**config.mk**
```make
export PLATFORM = asap7
export DESIGN_NAME = fetch_unit
export DESIGN_NICKNAME = d
export VERILOG_FILES = /design/src/rtl/rv32_pkg.sv /design/src/rtl/sync_fifo.sv /design/src/rtl/fetch_unit.sv
export SDC_FILE = /design/constraint.sdc
export NUM_CORES = 1
export LEC_CHECK = 0
export BUFFER_PORTS_ARGS = -buffer_cell BUFx2_ASAP7_75t_R
export CORE_MARGIN = 2
export CORE_UTILIZATION = 55
export CORNER = BC
export CTS_BUF_LIST = BUFx4_ASAP7_75t_R
export DETAILED_ROUTE_END_ITERATION = 12
export MAX_ROUTING_LAYER = M5
export PLACE_DENSITY = 0.88
export SYNTH_ARGS = -nofsm -noshare
export SYNTH_HDL_FRONTEND = slang
export SYNTH_HIERARCHICAL = 1
export SYNTH_MINIMUM_KEEP_SIZE = 0
export SYNTH_SLANG_ARGS = --single-unit
```
**constraint.sdc**
```tcl
# times in ps, capacitances in fF
create_clock -name clk -period 680 [get_ports clk]
set_input_delay 204 -clock clk [delete_from_list [all_inputs] [get_ports clk]]
set_output_delay 204 -clock clk [all_outputs]
set_load 5 [all_outputs]
```
**src/rtl/rv32_pkg.sv**
```systemverilog
// Shared fetch-stage types: default widths, fetch FSM states and the prefetch entry layout.
package rv32_pkg;

   localparam int                        DATA_WIDTH_DEF = 32;
   localparam logic [DATA_WIDTH_DEF-1:0] RESET_PC_DEF   = 32'h0000_0000;

   typedef enum logic {
      RUN   = 1'b0,
      FAULT = 1'b1
   } fetch_state_e;

   typedef struct packed {
      logic [DATA_WIDTH_DEF-1:0] instr;
      logic [DATA_WIDTH_DEF-1:0] pc;
   } fetch_entry_t;

endpackage

```
**src/rtl/sync_fifo.sv**
```systemverilog
// Small synchronous FIFO with flush; head is read straight from storage so it holds while not popped.
module sync_fifo #(
   parameter  int WIDTH = 8,
   parameter  int DEPTH = 2,
   localparam int CW    = $clog2(DEPTH + 1),
   localparam int AW    = (DEPTH > 1) ? $clog2(DEPTH) : 1
) (
   input  logic             clk,
   input  logic             rst_n,
   input  logic             flush,
   input  logic             push,
   input  logic [WIDTH-1:0] push_data,
   input  logic             pop,
   output logic [WIDTH-1:0] head,
   output logic [CW-1:0]    count
);

   logic [WIDTH-1:0] r_mem [DEPTH];
   logic [AW-1:0]    r_rd;
   logic [AW-1:0]    r_wr;
   logic [CW-1:0]    r_count;

   // Pointers wrap at DEPTH, which need not be a power of two.
   function automatic logic [AW-1:0] bump(input logic [AW-1:0] p);
      return (p == AW'(DEPTH - 1)) ? '0 : p + AW'(1);
   endfunction

   always_ff @(posedge clk or negedge rst_n) begin
      if (!rst_n) begin
         for (int i = 0; i < DEPTH; i++) r_mem[i] <= '0;
         r_rd    <= '0;
         r_wr    <= '0;
         r_count <= '0;
      end else if (flush) begin
         r_rd    <= '0;
         r_wr    <= '0;
         r_count <= '0;
      end else begin
         if (push) begin
            r_mem[r_wr] <= push_data;
            r_wr        <= bump(r_wr);
         end
         if (pop) r_rd <= bump(r_rd);
         r_count <= r_count + CW'(push) - CW'(pop);
      end
   end

   assign head  = r_mem[r_rd];
   assign count = r_count;

   always_ff @(posedge clk) begin
      if (rst_n && !flush) assert (!(push && !pop && (r_count == CW'(DEPTH))));
   end

endmodule

```
**src/rtl/fetch_unit.sv**
```systemverilog
// Instruction fetch: owns the PC, issues credit-limited imem requests, buffers returns for decode.
// Build option FETCH_ALIGN_CHECK_EN: misaligned redirect raises a sticky fault and halts fetching.
import rv32_pkg::*;

module fetch_unit #(
   parameter int                    DATA_WIDTH = DATA_WIDTH_DEF,
   parameter logic [DATA_WIDTH-1:0] RESET_PC   = RESET_PC_DEF,
   parameter int                    FIFO_DEPTH = 2
) (
   input  logic                  clk,
   input  logic                  rst_n,
   output logic                  imem_req_o,
   output logic [DATA_WIDTH-1:0] imem_addr_o,
   input  logic                  imem_gnt_i,
   input  logic                  imem_rvalid_i,
   input  logic [DATA_WIDTH-1:0] imem_rdata_i,
   input  logic                  redirect_i,
   input  logic [DATA_WIDTH-1:0] redirect_pc_i,
   output logic                  instr_valid_o,
   output logic [DATA_WIDTH-1:0] instr_o,
   output logic [DATA_WIDTH-1:0] instr_pc_o,
   input  logic                  instr_ready_i,
   output logic                  fetch_fault_o
);

   localparam int CW = $clog2(FIFO_DEPTH + 1);

   fetch_state_e          r_state;
   logic                  r_fault;
   logic [DATA_WIDTH-1:0] r_pc;
   logic [CW-1:0]         r_out;
   logic [CW-1:0]         r_disc;

   logic [CW-1:0]         w_fcount;
   logic [CW-1:0]         w_tcount;
   logic [DATA_WIDTH-1:0] w_tag_pc;
   fetch_entry_t          w_head;
   fetch_entry_t          w_push_entry;
   logic                  w_valid;
   logic                  w_pop;
   logic                  w_grant;
   logic                  w_keep;
   logic [CW:0]           w_inuse;

   assign w_valid = (w_fcount != '0);
   assign w_pop   = w_valid & instr_ready_i;

   // Credit: buffered + in-flight words, counting a slot freed by this cycle's pop.
   assign w_inuse    = {1'b0, w_fcount} + {1'b0, r_out} - {{CW{1'b0}}, w_pop};
   assign imem_req_o = rst_n & (r_state == RUN) & ~redirect_i &
                       (w_inuse < (CW + 1)'(FIFO_DEPTH));
   assign w_grant    = imem_req_o & imem_gnt_i;

   // Words belonging to pre-redirect requests are dropped, including any landing with the redirect.
   assign w_keep       = imem_rvalid_i & (r_disc == '0) & ~redirect_i;
   assign w_push_entry = '{instr: imem_rdata_i, pc: w_tag_pc};

   sync_fifo #(
      .WIDTH ($bits(fetch_entry_t)),
      .DEPTH (FIFO_DEPTH)
   ) u_instr_fifo (
      .clk       (clk),
      .rst_n     (rst_n),
      .flush     (redirect_i),
      .push      (w_keep),
      .push_data (w_push_entry),
      .pop       (w_pop & ~redirect_i),
      .head      (w_head),
      .count     (w_fcount)
   );

   sync_fifo #(
      .WIDTH (DATA_WIDTH),
      .DEPTH (FIFO_DEPTH)
   ) u_tag_fifo (
      .clk       (clk),
      .rst_n     (rst_n),
      .flush     (redirect_i),
      .push      (w_grant),
      .push_data (r_pc),
      .pop       (w_keep),
      .head      (w_tag_pc),
      .count     (w_tcount)
   );

   always_ff @(posedge clk or negedge rst_n) begin
      if (!rst_n) begin
         r_pc   <= RESET_PC;
         r_out  <= '0;
         r_disc <= '0;
      end else begin
         r_out <= r_out + CW'(w_grant) - CW'(imem_rvalid_i);
         if (redirect_i) begin
            r_pc   <= redirect_pc_i & ~DATA_WIDTH'(3);
            r_disc <= r_out - CW'(imem_rvalid_i);
         end else begin
            if (w_grant) r_pc <= r_pc + DATA_WIDTH'(4);
            if (imem_rvalid_i && (r_disc != '0)) r_disc <= r_disc - CW'(1);
         end
      end
   end

`ifdef FETCH_ALIGN_CHECK_EN
   logic w_misalign;
   assign w_misalign = (redirect_pc_i[1:0] != 2'b00);

   always_ff @(posedge clk or negedge rst_n) begin
      if (!rst_n) begin
         r_state <= RUN;
         r_fault <= 1'b0;
      end else if (redirect_i) begin
         r_state <= w_misalign ? FAULT : RUN;
         r_fault <= w_misalign;
      end
   end
`else
   always_ff @(posedge clk or negedge rst_n) begin
      if (!rst_n) begin
         r_state <= RUN;
         r_fault <= 1'b0;
      end else begin
         r_state <= RUN;
         r_fault <= 1'b0;
      end
   end
`endif

   always_ff @(posedge clk) begin
      if (rst_n && w_keep) assert (w_tcount != '0);
   end

   assign imem_addr_o   = r_pc;
   assign instr_valid_o = w_valid;
   assign instr_o       = w_head.instr;
   assign instr_pc_o    = w_head.pc;
   assign fetch_fault_o = r_fault;

endmodule

```
==> qor.txt, run 1 <==
FILL cells - 1,636
Sum of buffers and inverters on the critical path - 3
Power Density - 11,700 nW/um2
Final Slew Violations - 0
Wire length per cell - 1.97 um
M2 Wirelength - 1300 um
DR vias/cell - 6.78
Arr. time, crit path - 321 ps
Final instance area - 201 um2
Number of diodes - 0
DRT Pass-1 Iters - 4
Clock Skew - 5.66 ps
Gr usage total - 0.110
Max incr delay on CP - 38 ps
Startpoint Class - input port
Clk Latency, worst-skew pair - 71 ps
Fin nets - 1,671
Max Freq - 1900 MHz
Most used routing layer in global routing - M2
Via Count - 11,800
Row cnt - 65
Critical Path End Type - output pin
Clock root cell - BUFx4
Worst vdd ir - 2.38 mV
M2 usage - 0.208
Most frequent cells in the layout - 232 x DFFASRHQNx1, 232 x TIEHIx1, 201 x NOR2x1
Most common cell on crit path - BUFx2
Status - finished, final reports clean
Detail Placement HPWL - 2420 um
# clock sinks - 232
Chip width - 21.9 um
Critical setup path kind - input port to output pin
Worst Max-Slew Pin Slew - 227 ps
Unrepaired setup endpoints after global routing - false
H-tree depth - 2
CTS buffer count - 40
Remaining DRCs - 0
Post-cts hold buffer count - 0
Vias in the first global route - 10,700
Placed inst area - 195 um2
Core area - 314 um2
Area delta synth->final - 13.3%
GRT overflow - 0
Boundary pin count - 169
Lkg Pwr - 95.7 nW
M4 Usage GRT - 0.0408
Setup WS post-layout - 155 ps
Final setup vio count - 0
Max Cap Viol - 0
CP required - 476 ps
First-pass GRT wire length - 5460 um
DRT antenna net count - 0
Top delay family on crit path - buffers and inverters
Die span in y - 21.9 um
DR iter-0 viols - 398
CP max FO - 11
Post-layout util - 0.640
Minimum clock period - 525 ps
Pin count of the biggest net entering global routing - 129
Worst-path clk slew - 12 ps
Final WL - 3450 um
GPL Wtd Cong - 0.607
Input/output buffers - 163
Initial Util - 0.565
Rel. slew slack - 0.292
Slowest-stage cell, CP - AND5x1
Ys Warns - 34
Syn Inst Count - 1,229
Pre-CTS setup slack - 136 ps
HP Class - flop to flop
M3 WL - 1520 um
Post-route clock period utilization - 0.772
Crit-path cells - BUFx2 > INVx1 > AND5x1 > AND2x2 > BUFx2
Post-CTS sizing - 0
Die area - 482 um2
Proportion of layout cells with a drive suffix above 1 - 0.297
Average cell area after synthesis - 0.144 um2
Post-CTS setup buffers - 0
M4 WL - 529 um
Max clock buf depth - 3
GR Util M3 - 0.153
Setup TNS - 0 ps
Count of final hold-check violations - 0
CTS tree - done
Area of the mapped netlist - 177 um2
[area by class of cell]
class / count / area, um2 / area share
tap: 130 / 3.79 / 0.0189
clock inverter: 6 / 0.394 / 0.00196
timing repair buffer: 175 / 13.3 / 0.0664
multi-input combinational: 759 / 72.6 / 0.362
tie: 239 / 10.5 / 0.0521
sequential: 232 / 87.9 / 0.438
clock buffer: 53 / 5.41 / 0.0269
inverter: 154 / 6.84 / 0.0341
[flip-flops by register name, indices dropped and copies added, names as in the netlist]
name                count
u_instr_fifo/r_mem    128
u_tag_fifo/r_mem       64
imem_addr_o            30
r_disc                  2
r_out                   2
u_instr_fifo/count      2
u_instr_fifo/r_rd       1
u_instr_fifo/r_wr       1
u_tag_fifo/r_rd         1
u_tag_fifo/r_wr         1
[worst min-delay path: cells and delay by family (launching register included)]
| kind | cells | cell delay (ps) |
|---|---|---|
| AND/OR/NAND/NOR | 1 | 7 |
| AO/OA/AOI/OAI | 1 | 12 |
| flip-flops | 1 | 43 |
[routing by layer]
metal | up-vias | share of wire
M7 | - | 0
M6 | 0 | 0
M5 | 0 | 0.028
M4 | 106 | 0.15
M3 | 887 | 0.44
M2 | 6378 | 0.38
M1 | 4472 | -
[path summary, 6_finish.rpt]
| check | startpoint | endpoint | slack (ps) | cells after the start |
|---|---|---|---|---|
| setup reg to reg | u_instr_fifo/count[1] | u_tag_fifo/r_mem[15] | 299 | 9 |
| min in group asynchronous | rst_n | imem_addr_o[12] | 136 | 1 |
| setup / recovery | redirect_i | imem_req_o | 155 | 5 |
| hold reg to reg | u_instr_fifo/r_mem[115] | u_instr_fifo/r_mem[115] | 50 | 2 |
| max in group asynchronous | rst_n | u_tag_fifo/r_mem[40] | 259 | 4 |
| hold / removal | u_instr_fifo/r_mem[115] | u_instr_fifo/r_mem[115] | 50 | 2 |
[stage by stage]
stage / std cells / hold slack (ps) / power [mW]
2_1_floorplan: 1464 / 47.0 / 1.80
3_3_place_gp: 1689 / 48.5 / 1.97
3_5_place_dp: 1689 / 49.3 / 1.99
4_1_cts: 1748 / 49.9 / 2.35
5_1_grt: 1748 / 51.2 / 2.43
6_report: 1748 / 49.9 / 2.35
[power breakdown]
part | switching (mW) | internal [mW]
Clock | 0.179 | 0.187
Combinational | 0.488 | 0.520
Sequential | 0.174 | 0.798
Note: power is estimated with default switching activity, not from simulation.
==> run 2: changes to the inputs <==
==> constraint.sdc (replaced) <==
# times in ps, capacitances in fF
create_clock -name clk -period 530 [get_ports clk]
set_input_delay 159 -clock clk [delete_from_list [all_inputs] [get_ports clk]]
set_output_delay 159 -clock clk [all_outputs]
set_load 5 [all_outputs]
==> qor.txt, run 2 (same netlist as run 1, synthesis figures left out) <==
Worst-path clk slew - 15 ps
Number of diodes - 0
Max clock buf depth - 3
Proportion of layout cells with a drive suffix above 1 - 0.304
Boundary pin count - 169
Power Density - 15,100 nW/um2
H-tree depth - 2
DRT Pass-1 Iters - 4
Final setup vio count - 0
CP max FO - 104
DR vias/cell - 6.84
Core area - 314 um2
Detail Placement HPWL - 2450 um
Lkg Pwr - 97.4 nW
Most frequent cells in the layout - 232 x DFFASRHQNx1, 232 x TIEHIx1, 201 x NOR2x1
Via Count - 12,100
Chip width - 21.9 um
Reg2Reg Depth - 10
Clk Latency, worst-skew pair - 69 ps
Post-CTS sizing - 0
Clock root cell - BUFx4
DR iter-0 viols - 303
Worst vdd ir - 3.10 mV
First-pass GRT wire length - 5490 um
Worst Max-Slew Pin Slew - 220 ps
Crit-path cells - BUFx6f > NAND2x1 > OA21x2 > BUFx2
Die area - 482 um2
GRT overflow - 0
Final hold slack - 49.3 ps
Clock Skew - 5.57 ps
Remaining DRCs - 0
# clock sinks - 232
CTS tree - done
Launch point of the worst path - u_instr_fifo/r_rd
Pin count of the biggest net entering global routing - 105
Count of final hold-check violations - 0
Setup TNS - 0 ps
Slowest-stage cell, CP - DFFASRHQNx1
Critical Path End Type - output pin
CP required - 371 ps
Post-CTS setup buffers - 0
Initial Util - 0.565
Top delay family on crit path - buffers and inverters
Minimum clock period - 443 ps
Max incr delay on CP - 46 ps
GPL Wtd Cong - 0.621
Worst r2r src - u_instr_fifo/count[1]
Status - finished, final reports clean
Arr. time, crit path - 284 ps
Worst reg2reg setup slack - 214 ps
Critical setup path kind - flop to output pin
Final WL - 3440 um
Register area - 87.9 um2
Input/output buffers - 163
Max FFs per register - 128
Vias in the first global route - 10,700
Reg2reg end - u_tag_fifo/r_mem[55]
HP Class - flop to flop
Max Cap Viol - 0
Sum of buffers and inverters on the critical path - 2
DRT antenna net count - 0
Largest Register - u_instr_fifo/r_mem
Die span in y - 21.9 um
Max Freq - 2260 MHz
Final Slew Violations - 0
Row cnt - 65
CP endpoint - instr_pc_o[1]
CTS buffer count - 39
Wire length per cell - 1.95 um
Footprint of the multi-input gates - 72.6 um2
Gr usage total - 0.111
Post-route clock period utilization - 0.835
Rel. slew slack - 0.312
Crit. path cell count - 4
Startpoint Class - flop
Fin nets - 1,679
FILL cells - 1,526
Post-cts hold buffer count - 0
Unrepaired setup endpoints after global routing - false
Area delta synth->final - 14.3%
## run 2: cell count changes in the layout (fill, tap and decap cells not counted)
cell | previous run | this run
BUFx4 | 53 | 59
INVx3 | 5 | 3
BUFx6f | 6 | 8
INVx2 | 3 | 8
BUFx3 | 6 | 13
## run 2: how the worst min path moves through the flow
stage          cells after the start                     from  slack, ps                       to
3_5_place_dp                       2     u_tag_fifo/r_mem[51]         49     u_tag_fifo/r_mem[51]
6_report                           2     u_tag_fifo/r_mem[51]         49     u_tag_fifo/r_mem[51]
4_1_cts                            2     u_tag_fifo/r_mem[51]         49     u_tag_fifo/r_mem[51]
5_1_grt                            2     u_tag_fifo/r_mem[51]         51     u_tag_fifo/r_mem[51]
3_3_place_gp                       2   u_instr_fifo/r_mem[97]         48   u_instr_fifo/r_mem[97]
2_1_floorplan                      2  u_instr_fifo/r_mem[115]         47  u_instr_fifo/r_mem[115]
## run 2: worst min-delay path: stages (launching register included)
cell and delay (ps):
DFFASRHQNx1 43, NAND2x1 7, OA21x2 12
## run 2: layer usage
metal / GRT usage / vias up / wire (um)
M3: 0.151 / 935 / 1510
M6: - / 0 / 0
M5: 0.0182 / 0 / 100
M7: - / - / 0
M1: - / 4500 / -
M4: 0.0367 / 111 / 519
M2: 0.214 / 6539 / 1310
## run 2: power by group
part | internal (mW) | total, mW | switching, mW
logic | 0.670 | 1.30 | 0.627
clock network | 0.267 | 0.505 | 0.238
registers | 1.02 | 1.25 | 0.224
total | 1.96 | 3.05 | 1.09
## run 2: stage by stage
stage / instances / utilization / area, um2 / setup WS [ps] / total power, mW
2_1_floorplan: 1464 / - / 187 / 109 / 2.31
3_3_place_gp: 1698 / 0.624 / 196 / 85.1 / 2.53
3_5_place_dp: 1698 / 0.624 / 196 / 83.5 / 2.56
4_1_cts: 1766 / 0.645 / 202 / 93.6 / 3.06
5_1_grt: 1766 / 0.645 / 202 / 85.0 / 3.15
6_report: 1766 / 0.645 / 202 / 87.3 / 3.05
## run 2: layout make-up
| cell class | count | share of cell area |
|---|---|---|
| Clock buffer | 59 | 0.0298 |
| Clock inverter | 9 | 0.00267 |
| Inverter | 154 | 0.0338 |
| Multi-Input combinational cell | 759 | 0.359 |
| Sequential cell | 232 | 0.435 |
| Tap cell | 130 | 0.0187 |
| Tie cell | 239 | 0.0517 |
| Timing Repair Buffer | 184 | 0.0703 |
==> run 3: changes to the inputs <==
--- a/config.mk
+++ b/config.mk
@@ -12,7 +12,7 @@
 export CTS_BUF_LIST = BUFx4_ASAP7_75t_R
 export DETAILED_ROUTE_END_ITERATION = 12
 export MAX_ROUTING_LAYER = M5
-export PLACE_DENSITY = 0.88
+export PLACE_DENSITY = 0.91
 export SYNTH_ARGS = -nofsm -noshare
 export SYNTH_HDL_FRONTEND = slang
 export SYNTH_HIERARCHICAL = 1
==> constraint.sdc (replaced) <==
# times in ps, capacitances in fF
create_clock -name clk -period 370 [get_ports clk]
set_input_delay 111 -clock clk [delete_from_list [all_inputs] [get_ports clk]]
set_output_delay 111 -clock clk [all_outputs]
set_load 5 [all_outputs]
==> qor.txt, run 3 (same netlist as run 1, synthesis figures left out) <==
Fin nets - 1,687
Area delta synth->final - 14.8%
Count of final hold-check violations - 0
Post-CTS sizing - 0
Largest Register - u_instr_fifo/r_mem
Vias in the first global route - 10,800
Worst r2r src - u_instr_fifo/count[1]
Row cnt - 65
Post-layout util - 0.648
DRT Pass-1 Iters - 4
Boundary pin count - 169
Worst Max-Slew Pin Slew - 249 ps
Non-Filler Instances - 1,774
Clock root cell - BUFx4
Wire length per cell - 1.98 um
Clock Skew - 6.21 ps
CP max FO - 6
Input/output buffers - 163
Lkg Pwr - 98.8 nW
Via Count - 12,200
CP endpoint - imem_req_o
Reg2reg end - u_tag_fifo/r_mem[4]
CP required - 259 ps
Clk Latency, worst-skew pair - 71 ps
Gr usage total - 0.111
Setup TNS - 0 ps
Rel. slew slack - 0.221
Worst vdd ir - 4.60 mV
Max FFs per register - 128
Setup WS post-layout - 19.6 ps
Crit-path cells - INVx1 > OR2x2 > OA21x2 > AND5x1 > AND2x2 > BUFx2
Launch point of the worst path - u_instr_fifo/count[1]
Slowest-stage cell, CP - DFFASRHQNx1
Max incr delay on CP - 42 ps
Max clock buf depth - 3
Arr. time, crit path - 239 ps
Max Cap Viol - 0
Worst-path clk slew - 13 ps
HP Class - input port to async pin
Initial Util - 0.565
Number of diodes - 0
GRT overflow - 0
Pin count of the biggest net entering global routing - 109
Final setup vio count - 0
Critical setup path kind - flop to output pin
DR vias/cell - 6.85
Power Density - 21,400 nW/um2
Chip width - 21.9 um
Startpoint Class - flop
Most frequent cells in the layout - 232 x DFFASRHQNx1, 232 x TIEHIx1, 201 x NOR2x1
First-pass GRT wire length - 5490 um
Final WL - 3520 um
DR iter-0 viols - 357
Proportion of layout cells with a drive suffix above 1 - 0.308
Post-CTS setup buffers - 0
DRT antenna net count - 0
Placed cells - 1,703
CTS buffer count - 40
Remaining DRCs - 0
Core area - 314 um2
Detail Placement HPWL - 2520 um
Placed inst area - 197 um2
Final Slew Violations - 0
Post-route clock period utilization - 0.947
Pre-CTS setup slack - 26.0 ps
H-tree depth - 2
Reg2Reg Depth - 9
Status - finished, final reports clean
Final instance area - 203 um2
Unrepaired setup endpoints after global routing - false
Post-cts hold buffer count - 0
Worst reg2reg setup slack - 78 ps
Critical Path End Type - output pin
# clock sinks - 232
Minimum clock period - 350 ps
Max Freq - 2850 MHz
CTS tree - done
Die span in y - 21.9 um
Die area - 482 um2
GPL Wtd Cong - 0.609
-- run 3: cell count changes in the layout (fill, tap and decap cells not counted) --
cell / change
INVx2: +5
INVx3: +2
BUFx3: -1
BUFx4: -6
BUFx6f: +8
-- run 3: routing by layer --
layer | share of wire | routed length [um] | track usage
M6 | 0 | 0 | -
M5 | 0.026 | 90 | 0.0168
M4 | 0.16 | 550 | 0.0374
M7 | 0 | 0 | -
M3 | 0.46 | 1610 | 0.159
M2 | 0.36 | 1270 | 0.207
-- run 3: worst min-delay path by stage --
stage                            start                       to  slack (ps)  cells after the start
6_report                         rst_n                 r_out[1]          38                      1
5_1_grt                          rst_n                 r_out[1]          33                      1
4_1_cts                          rst_n                 r_out[1]          35                      1
3_5_place_dp    u_instr_fifo/r_mem[97]   u_instr_fifo/r_mem[97]          49                      2
3_3_place_gp   u_instr_fifo/r_mem[115]  u_instr_fifo/r_mem[115]          48                      2
2_1_floorplan  u_instr_fifo/r_mem[115]  u_instr_fifo/r_mem[115]          47                      2
-- run 3: layout make-up --
class,count,area [um2]
clock buffer,53,5.41
clock inverter,16,0.977
fill,1478,110
inverter,154,6.84
multi-input combinational,759,72.6
sequential,232,87.9
tap,130,3.79
tie,239,10.5
timing repair buffer,191,15.3
-- run 3: worst max-delay path, delay by kind of cell, from the launching register on --
| family | cells | cell delay [ps] |
|---|---|---|
| simple gates | 3 | 71 |
| flops | 1 | 42 |
| buf+inv | 2 | 39 |
| compound gates | 1 | 16 |
-- run 3: report_power, final --
group / internal, mW / leakage, nW / total, mW / switching, mW
Combinational: 0.960 / 66.0 / 1.87 / 0.908
Clock: 0.352 / 4.60 / 0.701 / 0.349
Sequential: 1.47 / 28.2 / 1.79 / 0.319
-- run 3: per-stage QoR --
| step | power, mW | hold slack, ps |
|---|---|---|
| 2_1_floorplan | 3.31 | 47.0 |
| 3_3_place_gp | 3.63 | 48.5 |
| 3_5_place_dp | 3.67 | 49.1 |
| 4_1_cts | 4.36 | 35.3 |
| 5_1_grt | 4.50 | 32.9 |
| 6_report | 4.36 | 38.1 |
